[src/rtl/mem_arbiter.sv]
// mem_arbiter: shares one word-wide unified memory between a 4-beat icache fill port and a single-word dcache port.
module mem_arbiter #(
  parameter bit DCACHE_FIRST = 1'b1
) (
  input  logic         CLK,
  input  logic         RESET,
  input  logic         I_READ,
  input  logic [5:0]   I_ADDRESS,
  output logic [127:0] I_READDATA,
  output logic         I_BUSYWAIT,
  input  logic         D_READ,
  input  logic         D_WRITE,
  input  logic [5:0]   D_ADDRESS,
  input  logic [31:0]  D_WRITEDATA,
  output logic [31:0]  D_READDATA,
  output logic         D_BUSYWAIT,
  output logic         MEM_READ,
  output logic         MEM_WRITE,
  output logic [8:0]   MEM_ADDRESS,
  output logic [31:0]  MEM_WRITEDATA,
  input  logic [31:0]  MEM_READDATA,
  input  logic         MEM_BUSYWAIT
);
  typedef enum logic [2:0] {IDLE, I_REQ, I_GAP, I_DONE, D_REQ, D_DONE} state_t;
  state_t state, state_n;
  logic [1:0] beat;
  logic [5:0] i_addr, d_addr;
  logic [31:0] wdata;
  logic d_wr, d_req, grant_d;
  assign d_req = D_READ | D_WRITE;
  assign grant_d = d_req & (DCACHE_FIRST | ~I_READ);
  assign I_BUSYWAIT = I_READ & (state != I_DONE);
  assign D_BUSYWAIT = d_req & (state != D_DONE);
  // REQ states are only ever entered from IDLE or I_GAP, so being in REQ at an edge
  // means the strobe was already high for the whole preceding cycle
  assign MEM_READ = (state == I_REQ) | ((state == D_REQ) & ~d_wr);
  assign MEM_WRITE = (state == D_REQ) & d_wr;
  assign MEM_ADDRESS = (state == I_REQ) ? {1'b0, i_addr, beat} :
                       (state == D_REQ) ? {3'b100, d_addr} : 9'd0;
  assign MEM_WRITEDATA = MEM_WRITE ? wdata : 32'd0;
  always_comb begin
    state_n = state;
    case (state)
      IDLE:    state_n = grant_d ? D_REQ : I_READ ? I_REQ : IDLE;
      I_REQ:   state_n = MEM_BUSYWAIT ? I_REQ : (beat == 2'd3) ? I_DONE : I_GAP;
      I_GAP:   state_n = I_REQ;
      D_REQ:   state_n = MEM_BUSYWAIT ? D_REQ : D_DONE;
      default: state_n = IDLE;
    endcase
  end
  always_ff @(posedge CLK) begin
    if (RESET) begin
      state <= IDLE;
      beat <= 2'd0;
      i_addr <= 6'd0;
      d_addr <= 6'd0;
      d_wr <= 1'b0;
      wdata <= 32'd0;
      I_READDATA <= 128'd0;
      D_READDATA <= 32'd0;
    end else begin
      state <= state_n;
      if (state == IDLE && state_n == D_REQ) begin
        d_addr <= D_ADDRESS;
        d_wr <= D_WRITE;
        wdata <= D_WRITEDATA;
      end
      if (state == IDLE && state_n == I_REQ) begin
        i_addr <= I_ADDRESS;
        beat <= 2'd0;
      end
      if (state == I_REQ && !MEM_BUSYWAIT) begin
        I_READDATA[{beat, 5'd0} +: 32] <= MEM_READDATA;
        if (beat != 2'd3) beat <= beat + 2'd1;
      end
      if (state == D_REQ && !MEM_BUSYWAIT && !d_wr) D_READDATA <= MEM_READDATA;
    end
  end
endmodule

[config.mk]
export PLATFORM = asap7
export DESIGN_NAME = mem_arbiter
export DESIGN_NICKNAME = d
export VERILOG_FILES = /design/src/rtl/mem_arbiter.sv
export SDC_FILE = /design/constraint.sdc
export NUM_CORES = 1
export LEC_CHECK = 0
export ABC_AREA = 1
export BUFFER_PORTS_ARGS = -buffer_cell BUFx4_ASAP7_75t_R
export CELL_PAD_IN_SITES_DETAIL_PLACEMENT = 0
export CELL_PAD_IN_SITES_GLOBAL_PLACEMENT = 1
export CORE_UTILIZATION = 43
export CORNER = BC
export DETAILED_ROUTE_END_ITERATION = 6
export PLACE_DENSITY = 0.86
export SLEW_MARGIN = 20
export SYNTH_ARGS = -nofsm -noshare
export SYNTH_HDL_FRONTEND = slang
export SYNTH_SLANG_ARGS = --single-unit
[constraint.sdc]
# times in ps, capacitances in fF
create_clock -name CLK -period 190 [get_ports CLK]
set_input_delay 28.5 -clock CLK [delete_from_list [all_inputs] [get_ports CLK]]
set_output_delay 28.5 -clock CLK [all_outputs]
set_load 2 [all_outputs]
==> key figures, run 1 <==
Run status
  • Run status: complete, but fails checks
  • Violated checks: setup timing

STA
  • Final slew viol count: 0
  • Fin Setup TNS: -4907 ps
  • Final setup vio count: 221
  • Final Hold Viols: 0
  • Fmax: 4.134 GHz
  • Tmin final: 241.9 ps
  • Hold slack: 7.191 ps
  • Setup WS post-layout: -51.91 ps
  • RSZ-0062 raised after global routing: true
  • Actual slew at the worst max-slew pin: 167.8 ps
  • Slew HR: 47.57%
  • Fin crit share: 127.3%
  • Layout Skew: 5.528 ps

CTS
  • CTS root buffer: BUFx4
  • Num CTS Buffers: 26
  • H-tree depth: 1
  • Clk buf depth: 3
  • Clk pin slew, worst setup/hold paths: 12 ps
  • Clock latency on the worst-skew pair: 73 ps
  • TritonCTS clock tree: done
  • CTS sink count: 210

Critical path
  • Reg2reg start: state[1]
  • Critical path type: reg2out
  • Cell Chain, Critical Path: NAND2x2 > NOR2x2 > BUFx6f > AND2x2 > BUFx4
  • Crit start category: flop
  • Worst Path Arrival: 213 ps
  • R2r setup slk: -38 ps
  • Critical path launch point: state[1]
  • Worst setup EP type: output port
  • Slowest cell delay on critical path: 45 ps
  • Largest fanout on the critical path: 17
  • Worst path required time: 162 ps
  • Worst path slowest cell: DFFHQNx1

Synthesis
  • Register area share after synthesis: 37.37%
  • Synth Register Bits: 210
  • Netlist cell types: 24
  • Synth warnings: 1
  • Synthesized instance count: 1254
  • Most area-consuming cells after synthesis: DFFHQNx1 37%, OAI21x1 14%, NAND3x1 13%
  • Top FF cell, synth: DFFHQNx1
  • Top cells by instance count after synthesis: 250 x INVx1, 210 x DFFHQNx1, 203 x OAI21x1, 175 x AOI21x1, 128 x NAND3x1
  • Most common cell in the netlist: INVx1
  • Yosys top cell area share: 37.37%
  • Syn_area_per_cell: 0.1307 µm²
  • Netlist Area Pre-Place: 163.9 µm²
  • Async SR Flop Fraction: 0%
  • Area leader, netlist: DFFHQNx1
  • Syn nets: 1336

GRT
  • Total track usage: 10.83%
  • Largest net degree at the start of global routing: 70
  • GRT overflow: 0
  • Number of global-route vias before repair: 12180
  • Global-route wire length before repair: 6447 µm

Cells and area
  • Final core occ: 61.20%
  • Post-route design area: 231.9 µm²
  • Final nets: 1863
  • Filler instances: 1722
  • Fin cells: 1938
  • Register area: 61.24 µm²
  • Share of cells above drive strength 1: 42.03%
  • Area grow syn2layout: 41.56%
  • Multi-input gate area: 81.50 µm²
  • Antenna diode count: 0

Flow run
  • Maxcap violations: 0

Detailed routing
  • DRC errors left: 0
  • Per-cell routed wire length: 2.239 µm
  • Starting DRT DRC Count: 236
  • Initial DRT Pass Iterations: 3
  • ANT nets after route: 0
  • Vias/cell: 6.659
  • Routed via count: 12910
  • Total routed wirelength: 4340 µm

Floorplanning
  • Cell Rows: 72
  • Die width: 21.52 µm
  • DIE HEIGHT: 21.52 µm
  • IO Pins: 287
  • Core Region: 379.0 µm²
  • Initial Util: 43.24%
  • DIE AREA: 463.1 µm²

Power and ir drop
  • Switching power: 1.150 mW
  • Cell leakage power: 166.6 nW
  • Sw frac: 27.83%
  • Clock power frac: 31.9%
  • Total power: 4.132 mW
  • Gate power share: 24.4%
  • PwrDens: 17820 mW/mm²
  • Power share of the sequential group: 43.7%
  • VDD IR max: 6.070 mV
  • P_int: 2.982 mW

Placement
  • Placed insts: 1625
  • Pre-CTS WS: 2.718 ps
  • RePlAce Congestion: 0.5691
  • # port buffers: 286
  • Estimated wirelength of the detail-placed design: 2854 µm
  • Dpl cell area: 193.5 µm²

Hold path
  • Hold Path Origin: D_ADDRESS[3]
  • Hold crit path type: in2reg
worst max-delay path: cells and delay by family (launching register included):
kind                   cells  cell delay (ps)
DFF                        1               45
buffers and inverters      2               41
and+or+nand+nor            3               49
path summary, 6_finish.rpt:
| path | end | cells after the start |
|---|---|---|
| worst max register to register | wdata[19] | 12 |
| worst min register to register | I_READDATA[116] | 3 |
| worst min-delay path | d_addr[3] | 6 |
| worst max-delay path | MEM_WRITE | 5 |
sequential cells by signal, summed over array words and instances (netlist names):
signal,cells
wdata,32
d_wr,1
i_addr,6
D_READDATA,32
beat,2
state,3
I_READDATA,128
d_addr,6
per-layer routing:
metal  GRT usage (%)  routed length, µm  vias up
M1                 -                  -     4990
M2             24.64               1608     6995
M3             21.71               2116      751
M4             4.033                470      170
M5             2.419                145        0
M6                 0                  0        0
M7                 0                  0        -
cells by family (layout without fill, tap and decap cells):
logic type	count (synthesis)	after routing	synth area share, %
buf+inv	391	930	14.61
compound gates	390	390	27.70
simple gates	263	264	20.32
flops	210	210	37.37
final cells by class:
class / instances / share of cell area, %
Sequential cell: 210 / 26.40
Clock buffer: 40 / 2.408
Clock inverter: 1 / 0.03143
Multi-Input combinational cell: 654 / 35.14
Inverter: 257 / 4.922
Timing Repair Buffer: 632 / 29.29
Tap cell: 144 / 1.810
power groups by stage:
stage,clock (mW),sequential (mW),combinational [mW]
6_report,1.32,1.80,1.01
3_3_place_gp,0,1.85,0.717
5_1_grt,1.38,1.81,1.04
4_1_cts,1.33,1.80,0.868
2_1_floorplan,0,1.85,0.546
3_5_place_dp,0,1.85,0.722
layout by cell type (no fill, tap or decap), types with 6 or more instances in the layout:
master,Yosys,layout
AND2x2,35,31
AND3x1,36,36
AO32x1,6,6
AOI21x1,175,175
BUFx12f,10,43
BUFx2,90,214
BUFx3,19,39
BUFx4,4,250
BUFx4f,5,47
BUFx6f,2,55
BUFx8,0,24
DFFHQNx1,210,210
INVx1,250,249
NAND3x1,128,113
NAND3x2,1,16
NOR2x1,47,42
NOR2x2,5,11
OAI21x1,203,203
what timing repair did:
item / 4_1_cts / 5_1_grt
cloned: 12 / 19
hold buffers: 206 / 0
pin swaps: 12 / 123
setup buffers: 14 / 27
endpoints found under the setup margin: 116 / 244
resized for setup: 86 / 137
endpoints found under the hold margin: 208 / 0
(Power assumes the default switching activity.)
==> inputs of run 2 (changes only) <==
--- a/config.mk
+++ b/config.mk
@@ -13,6 +13,7 @@
 export CORNER = BC
 export DETAILED_ROUTE_END_ITERATION = 6
 export PLACE_DENSITY = 0.86
+export SKIP_CTS_REPAIR_TIMING = 1
 export SLEW_MARGIN = 20
 export SYNTH_ARGS = -nofsm -noshare
 export SYNTH_HDL_FRONTEND = slang
==> run 2 against run 1 <==
Against the previous run: hold slack got worse by 1.2 ps; the flow still finishes with violations (setup timing); fmax rose by 0.68%; count of clock-buffer cells in the layout did not move; first-iteration DRC count fell by 24%; global-route usage fell by 0.95 points; largest power group unchanged; register-to-register slack improved by 13 ps; critical path type unchanged; via count fell by 2.5%; critical endpoint is now MEM_WRITEDATA[0].
==> key figures, run 2 (synthesis gave the netlist of run 1 again) <==
Critical path
  • CP Capture Point: MEM_WRITEDATA[0]
  • Critical path launch point: state[1]
  • Worst path required time: 162 ps (about the same)
  • Buf/Inv on CP: 2 (unchanged)
  • Worst path slowest cell: DFFHQNx1
  • Critical path type: reg2out
  • Largest fanout on the critical path: 17 (unchanged)
  • Worst Path Arrival: 212 ps (-2 ps)
  • R2r setup slk: -25 ps (+13 ps)
  • Reg2reg start: state[1]
  • Reg2reg end: I_READDATA[47]
  • Delay-heaviest family, CP: simple AND/OR/NAND/NOR gates
  • WP depth: 5 (unchanged)
  • Crit start category: flop
  • FF-to-FF path depth: 11 (-1)
  • Worst setup EP type: output port
  • Cell Chain, Critical Path: NAND2x2 > NOR2x2 > BUFx6f > AND3x1 > BUFx4
  • Slowest cell delay on critical path: 44 ps (about the same)

Cells and area
  • Commonest non-fill, non-tap cell in the layout: BUFx4
  • Antenna diode count: 0 (unchanged)
  • Largest register by flop count: I_READDATA
  • Final nets: 1829 (-1.8%)
  • Area grow syn2layout: 35.83%
  • Max FFs per register: 128 (unchanged)
  • Biggest regs: I_READDATA (128), D_READDATA (32), wdata (32)
  • Share of cells above drive strength 1: 39.94% (-2.1 points)
  • Most frequent cells in the layout: 278 x BUFx4, 248 x INVx1, 213 x BUFx2

STA
  • Tmin final: 240.3 ps (-1.641 ps)
  • Fmax: 4.162 GHz (+0.68%)
  • RSZ-0062 raised after global routing: true
  • Fin Setup TNS: -4893 ps (+13.78 ps)
  • Setup WS post-layout: -50.27 ps (+1.641 ps)
  • Actual slew at the worst max-slew pin: 147.9 ps (-19.89 ps)
  • Slew HR: 53.78% (+6.2 points)
  • Final slew viol count: 0 (unchanged)
  • Fin crit share: 126.5% (-0.86 points)
  • Final Hold Viols: 0 (unchanged)
  • Layout Skew: 5.737 ps (+0.2084 ps)
  • Final setup vio count: 217 (-1.8%)

GRT
  • GRT overflow: 0 (unchanged)
  • Global-route wire length before repair: 5842 µm (-9.4%)
  • Total track usage: 9.882% (-0.95 points)
  • Number of global-route vias before repair: 10830 (-11%)
  • Largest net degree at the start of global routing: 70 (unchanged)

Detailed routing
  • Initial DRT Pass Iterations: 3 (unchanged)
  • Starting DRT DRC Count: 180 (-24%)
  • Per-cell routed wire length: 2.185 µm (-2.4%)
  • DRC errors left: 0 (unchanged)
  • ANT nets after route: 0 (unchanged)
  • Vias/cell: 6.612 (-0.71%)
  • Routed via count: 12590 (-2.5%)
  • Total routed wirelength: 4161 µm (-4.1%)

Run status
  • Violated checks: setup timing
  • Run status: complete, but fails checks

Floorplanning
  • Die width: 21.52 µm (unchanged)
  • Initial Util: 43.24% (unchanged)
  • IO Pins: 287 (unchanged)
  • DIE HEIGHT: 21.52 µm (unchanged)
  • DIE AREA: 463.1 µm² (unchanged)
  • Core Region: 379.0 µm² (unchanged)
  • Cell Rows: 72 (unchanged)

CTS
  • Clk buf depth: 3 (unchanged)
  • Num CTS Buffers: 26 (unchanged)
  • CTS root buffer: BUFx4
  • H-tree depth: 1 (unchanged)
  • Clock latency on the worst-skew pair: 73 ps (about the same)
  • CTS sink count: 210 (unchanged)
  • Clk pin slew, worst setup/hold paths: 13 ps (about the same)
  • TritonCTS clock tree: done

Placement
  • Estimated wirelength of the detail-placed design: 2854 µm (unchanged)
  • # port buffers: 286 (unchanged)
  • RePlAce Congestion: 0.5691 (unchanged)

Power and ir drop
  • Total power: 4.011 mW (-2.9%)
  • PwrDens: 18020 mW/mm² (+1.2%)
  • Cell leakage power: 155.9 nW (-6.4%)
  • VDD IR max: 5.624 mV (-7.3%)

Hold path
  • Hold crit path type: in2reg

Flow run
  • Maxcap violations: 0 (unchanged)
[run 2: metrics by stage]
stage,setup WS [ps],utilization (%),area [µm²],cells,hold WS (ps)
final,-50.27,58.73,222.6,1904,6.029
after global routing,-60.54,58.73,222.6,1904,2.116
after CTS,-71.89,52.55,199.1,1666,-32.16
after detailed placement,2.718,51.06,193.5,1625,43.15
after global placement,4.647,51.06,193.5,1625,42.90
after floorplan,11.87,-,163.9,1254,30.02
[run 2: layout make-up]
type                       count  area [µm²]
clock buffer                  40       5.584
sequential                   210       61.25
clock inverter                 1     0.07290
timing repair buffer         599       61.18
fill                        1787       156.4
tap                          144       4.199
multi-input combinational    653       78.85
inverter                     257       11.43
[run 2: power breakdown]
group | total (mW) | switching [mW] | internal (mW)
combinational | 0.891 | 0.481 | 0.410
clock | 1.32 | 0.601 | 0.715
sequential | 1.80 | 0.0273 | 1.78
[run 2: how the worst min path moves through the flow]
stage / slack [ps] / startpoint / cells past startpoint / endpoint
final: 6 / D_ADDRESS[5] / 6 / d_addr[5]
after global routing: 2 / I_ADDRESS[1] / 6 / i_addr[1]
after CTS: -32 / D_WRITEDATA[30] / 3 / wdata[30]
after detailed placement: 43 / I_READDATA[116] / 3 / I_READDATA[116]
after global placement: 43 / I_READDATA[32] / 3 / I_READDATA[32]
after floorplan: 30 / D_ADDRESS[5] / 2 / d_addr[5]
[run 2: metal layers]
metal / routed length, µm / vias up / part of all wire [%] / track usage, %
M7: 0 / - / 0 / 0
M6: 0 / 0 / 0 / 0
M5: 149 / 0 / 3.6 / 2.507
M4: 454 / 166 / 11 / 4.464
M3: 2007 / 735 / 48 / 18.75
M2: 1549 / 6751 / 37 / 22.77
M1: - / 4937 / - / -
[run 2: worst min-delay path: cells and delay by family]
kind	cells	cell delay, ps
AOI/OAI and AO/OA	1	7
buffers and inverters	5	56
==> inputs of run 3 (changes only) <==
--- a/config.mk
+++ b/config.mk
@@ -11,8 +11,11 @@
 export CELL_PAD_IN_SITES_GLOBAL_PLACEMENT = 1
 export CORE_UTILIZATION = 43
 export CORNER = BC
+export CTS_CLUSTER_DIAMETER = 25
+export CTS_CLUSTER_SIZE = 30
 export DETAILED_ROUTE_END_ITERATION = 6
 export PLACE_DENSITY = 0.86
+export SETUP_SLACK_MARGIN = 40.0
 export SKIP_CTS_REPAIR_TIMING = 1
 export SLEW_MARGIN = 20
 export SYNTH_ARGS = -nofsm -noshare
==> run 3 against run 2 <==
Against the previous run: clock power is 44% lower; register-to-register slack better by 2 ps; fmax is 1.4% lower; highest routed layer unchanged; count of clock-buffer cells in the layout is 28 lower; via count is 0.83% lower; non-clock buffer count is 9 higher; the run ends with hold timing, setup timing unresolved; flip-flop and latch count stayed put; global-route usage is 0.28 points lower; cell count is 0.95% lower.
==> key figures, run 3 (synthesis gave the netlist of run 1 again) <==
Run status
  • Run status: complete, but fails checks
  • Violated checks: hold timing, setup timing

Critical path
  • Worst setup EP type: output port
  • Critical path type: reg2out
  • Reg2reg start: state[0]
  • Reg2reg end: I_READDATA[28]
  • R2r setup slk: -23 ps (+2 ps)
  • Delay-heaviest family, CP: flip-flops
  • FF-to-FF path depth: 9 (-2)
  • Cell Chain, Critical Path: NAND2x2 > NOR2x2 > BUFx3 > AO32x1 > BUFx4
  • Worst path required time: 162 ps (about the same)
  • Crit start category: flop
  • Largest fanout on the critical path: 5 (-12)
  • Slowest cell delay on critical path: 52 ps (+7 ps)
  • Buf/Inv on CP: 2 (unchanged)
  • Worst Path Arrival: 215 ps (+3 ps)
  • Worst path slowest cell: DFFHQNx2

GRT
  • GR Layer Usage M4: 3.746% (-0.72 points)
  • GRT overflow: 0 (unchanged)
  • M3 Use GR: 18.29% (-0.47 points)
  • Number of global-route vias before repair: 10570 (-2.4%)
  • Grt M2 use: 23.00% (+0.23 points)
  • Total track usage: 9.599% (-0.28 points)
  • GRT busiest layer: M2
  • Global-route wire length before repair: 5710 µm (-2.3%)
  • Largest net degree at the start of global routing: 60 (-14%)

Power and ir drop
  • Power share of the sequential group: 51.9% (+6.9 points)
  • Sw frac: 29.85% (+2.2 points)
  • VDD IR max: 8.211 mV (+46%)
  • Cell leakage power: 152.6 nW (-2.1%)
  • PwrDens: 15500 mW/mm² (-14%)
  • P_int: 2.415 mW (-17%)
  • Switching power: 1.028 mW (-7.3%)
  • Clock power frac: 21.6% (-11 points)
  • Gate power share: 26.4% (+4.2 points)

STA
  • Layout Skew: 4.940 ps (-0.7964 ps)
  • Final setup vio count: 159 (-27%)
  • Final slew viol count: 0 (unchanged)
  • RSZ-0062 raised after global routing: true
  • Final Hold Viols: 1 (+1)
  • Slew HR: 45.91% (-7.9 points)
  • Setup WS post-layout: -53.62 ps (-3.349 ps)
  • Fmax: 4.105 GHz (-1.4%)
  • Hold slack: -0.8024 ps (-6.831 ps)
  • Tmin final: 243.6 ps (+3.349 ps)
  • Actual slew at the worst max-slew pin: 173.1 ps (+25.21 ps)
  • Fin crit share: 128.2% (+1.8 points)

Flow run
  • Maxcap violations: 0 (unchanged)

Detailed routing
  • ANT nets after route: 0 (unchanged)
  • Initial DRT Pass Iterations: 3 (unchanged)
  • Routed via count: 12490 (-0.83%)
  • DRC errors left: 0 (unchanged)
  • Starting DRT DRC Count: 143 (-21%)
  • Vias/cell: 6.620 (+0.12%)
  • Total routed wirelength: 4103 µm (-1.4%)
  • Per-cell routed wire length: 2.176 µm (-0.45%)

Cells and area
  • Antenna diode count: 0 (unchanged)
  • Fin cells: 1886 (-0.95%)
  • Most frequent cells in the layout: 272 x BUFx4, 247 x INVx1, 216 x BUFx2
  • Max FFs per register: 128 (unchanged)
  • Largest register by flop count: I_READDATA
  • Post-route design area: 222.1 µm² (-0.19%)
  • Share of cells above drive strength 1: 40.82% (+0.87 points)
  • Final nets: 1824 (-0.27%)
  • Commonest non-fill, non-tap cell in the layout: BUFx4
  • Biggest regs: I_READDATA (128), D_READDATA (32), wdata (32)
  • Area grow syn2layout: 35.58%

Placement
  • # port buffers: 286 (unchanged)
  • Pre-CTS WS: 7.840 ps (+5.122 ps)
  • Placed insts: 1627 (+0.12%)
  • Dpl cell area: 195.3 µm² (+0.95%)
  • RePlAce Congestion: 0.5656 (-0.62%)
  • Estimated wirelength of the detail-placed design: 2826 µm (-0.99%)

Floorplanning
  • Cell Rows: 72 (unchanged)
  • DIE AREA: 463.1 µm² (unchanged)
  • Initial Util: 43.24% (unchanged)
  • Core Region: 379.0 µm² (unchanged)
  • IO Pins: 287 (unchanged)
  • DIE HEIGHT: 21.52 µm (unchanged)
  • Die width: 21.52 µm (unchanged)

CTS
  • Clk pin slew, worst setup/hold paths: 28 ps (+15 ps)
  • Clk buf depth: 3 (unchanged)
  • CTS root buffer: BUFx4
  • H-tree depth: 1 (unchanged)
  • Num CTS Buffers: 10 (-62%)
  • Clock latency on the worst-skew pair: 66 ps (-7 ps)
  • TritonCTS clock tree: done
  • CTS sink count: 210 (unchanged)

Hold path
  • Hold worst-path end: D_READDATA[29]
  • Hold depth: 4 (-2)
  • Hold crit path type: in2reg
  • Hold Path Origin: RESET
## run 3: cell types whose count changed in the layout (fill, tap and decap cells not counted), sizes merged
cell,change
BUF,-19
INV,-1
NAND2,+1
NOR2,+1
## run 3: layer usage
metal,up-vias,routed length [µm]
M6,0,0
M3,681,1983
M5,0,120
M4,143,411
M7,-,0
M1,4893,-
M2,6768,1587
## run 3: metrics by stage
step                total power [mW]  setup TNS, ps  util [%]
global placement               2.585              0     51.54
CTS                            3.279          -2686     52.01
floorplan                      2.414              0         -
detailed placement             2.590              0     51.54
global route                   3.531          -4206     58.62
finish                         3.443          -3018     58.62
## run 3: layout make-up
class                           instances  area (µm²)
Clock buffer                           12       1.779
Fill cell                            1768       156.8
Sequential cell                       210       61.27
Inverter                              257       11.43
Tap cell                              144       4.199
Multi-Input combinational cell        655       82.35
Timing Repair Buffer                  608       61.12
## run 3: worst max-delay path by stage
stage          startpoint           endpoint  slack, ps  cells past startpoint
2_1_floorplan    state[1]     D_READDATA[11]         20                      6
3_3_place_gp     state[0]          MEM_WRITE          8                      5
3_5_place_dp     state[0]          MEM_WRITE          8                      5
4_1_cts          state[0]          MEM_WRITE        -68                      5
5_1_grt          state[0]  MEM_WRITEDATA[23]        -62                      5
6_report         state[0]     MEM_ADDRESS[4]        -54                      5
## run 3: worst reg2reg max path: stages, from the launching register on
cell      delay, ps
DFFHQNx2         50
BUFx3            18
INVx4             7
NAND3x2          12
BUFx3            16
NOR2x2           14
BUFx6f           18
BUFx16f          16
NAND3x2          46
AOI21x1          10
## run 3: power groups by stage
stage | registers (mW) | logic (mW) | clock network, mW
4_1_cts | 1.79 | 0.736 | 0.756
3_3_place_gp | 1.86 | 0.730 | 0
2_1_floorplan | 1.85 | 0.561 | 0
5_1_grt | 1.79 | 0.948 | 0.792
3_5_place_dp | 1.86 | 0.734 | 0
6_report | 1.79 | 0.910 | 0.745
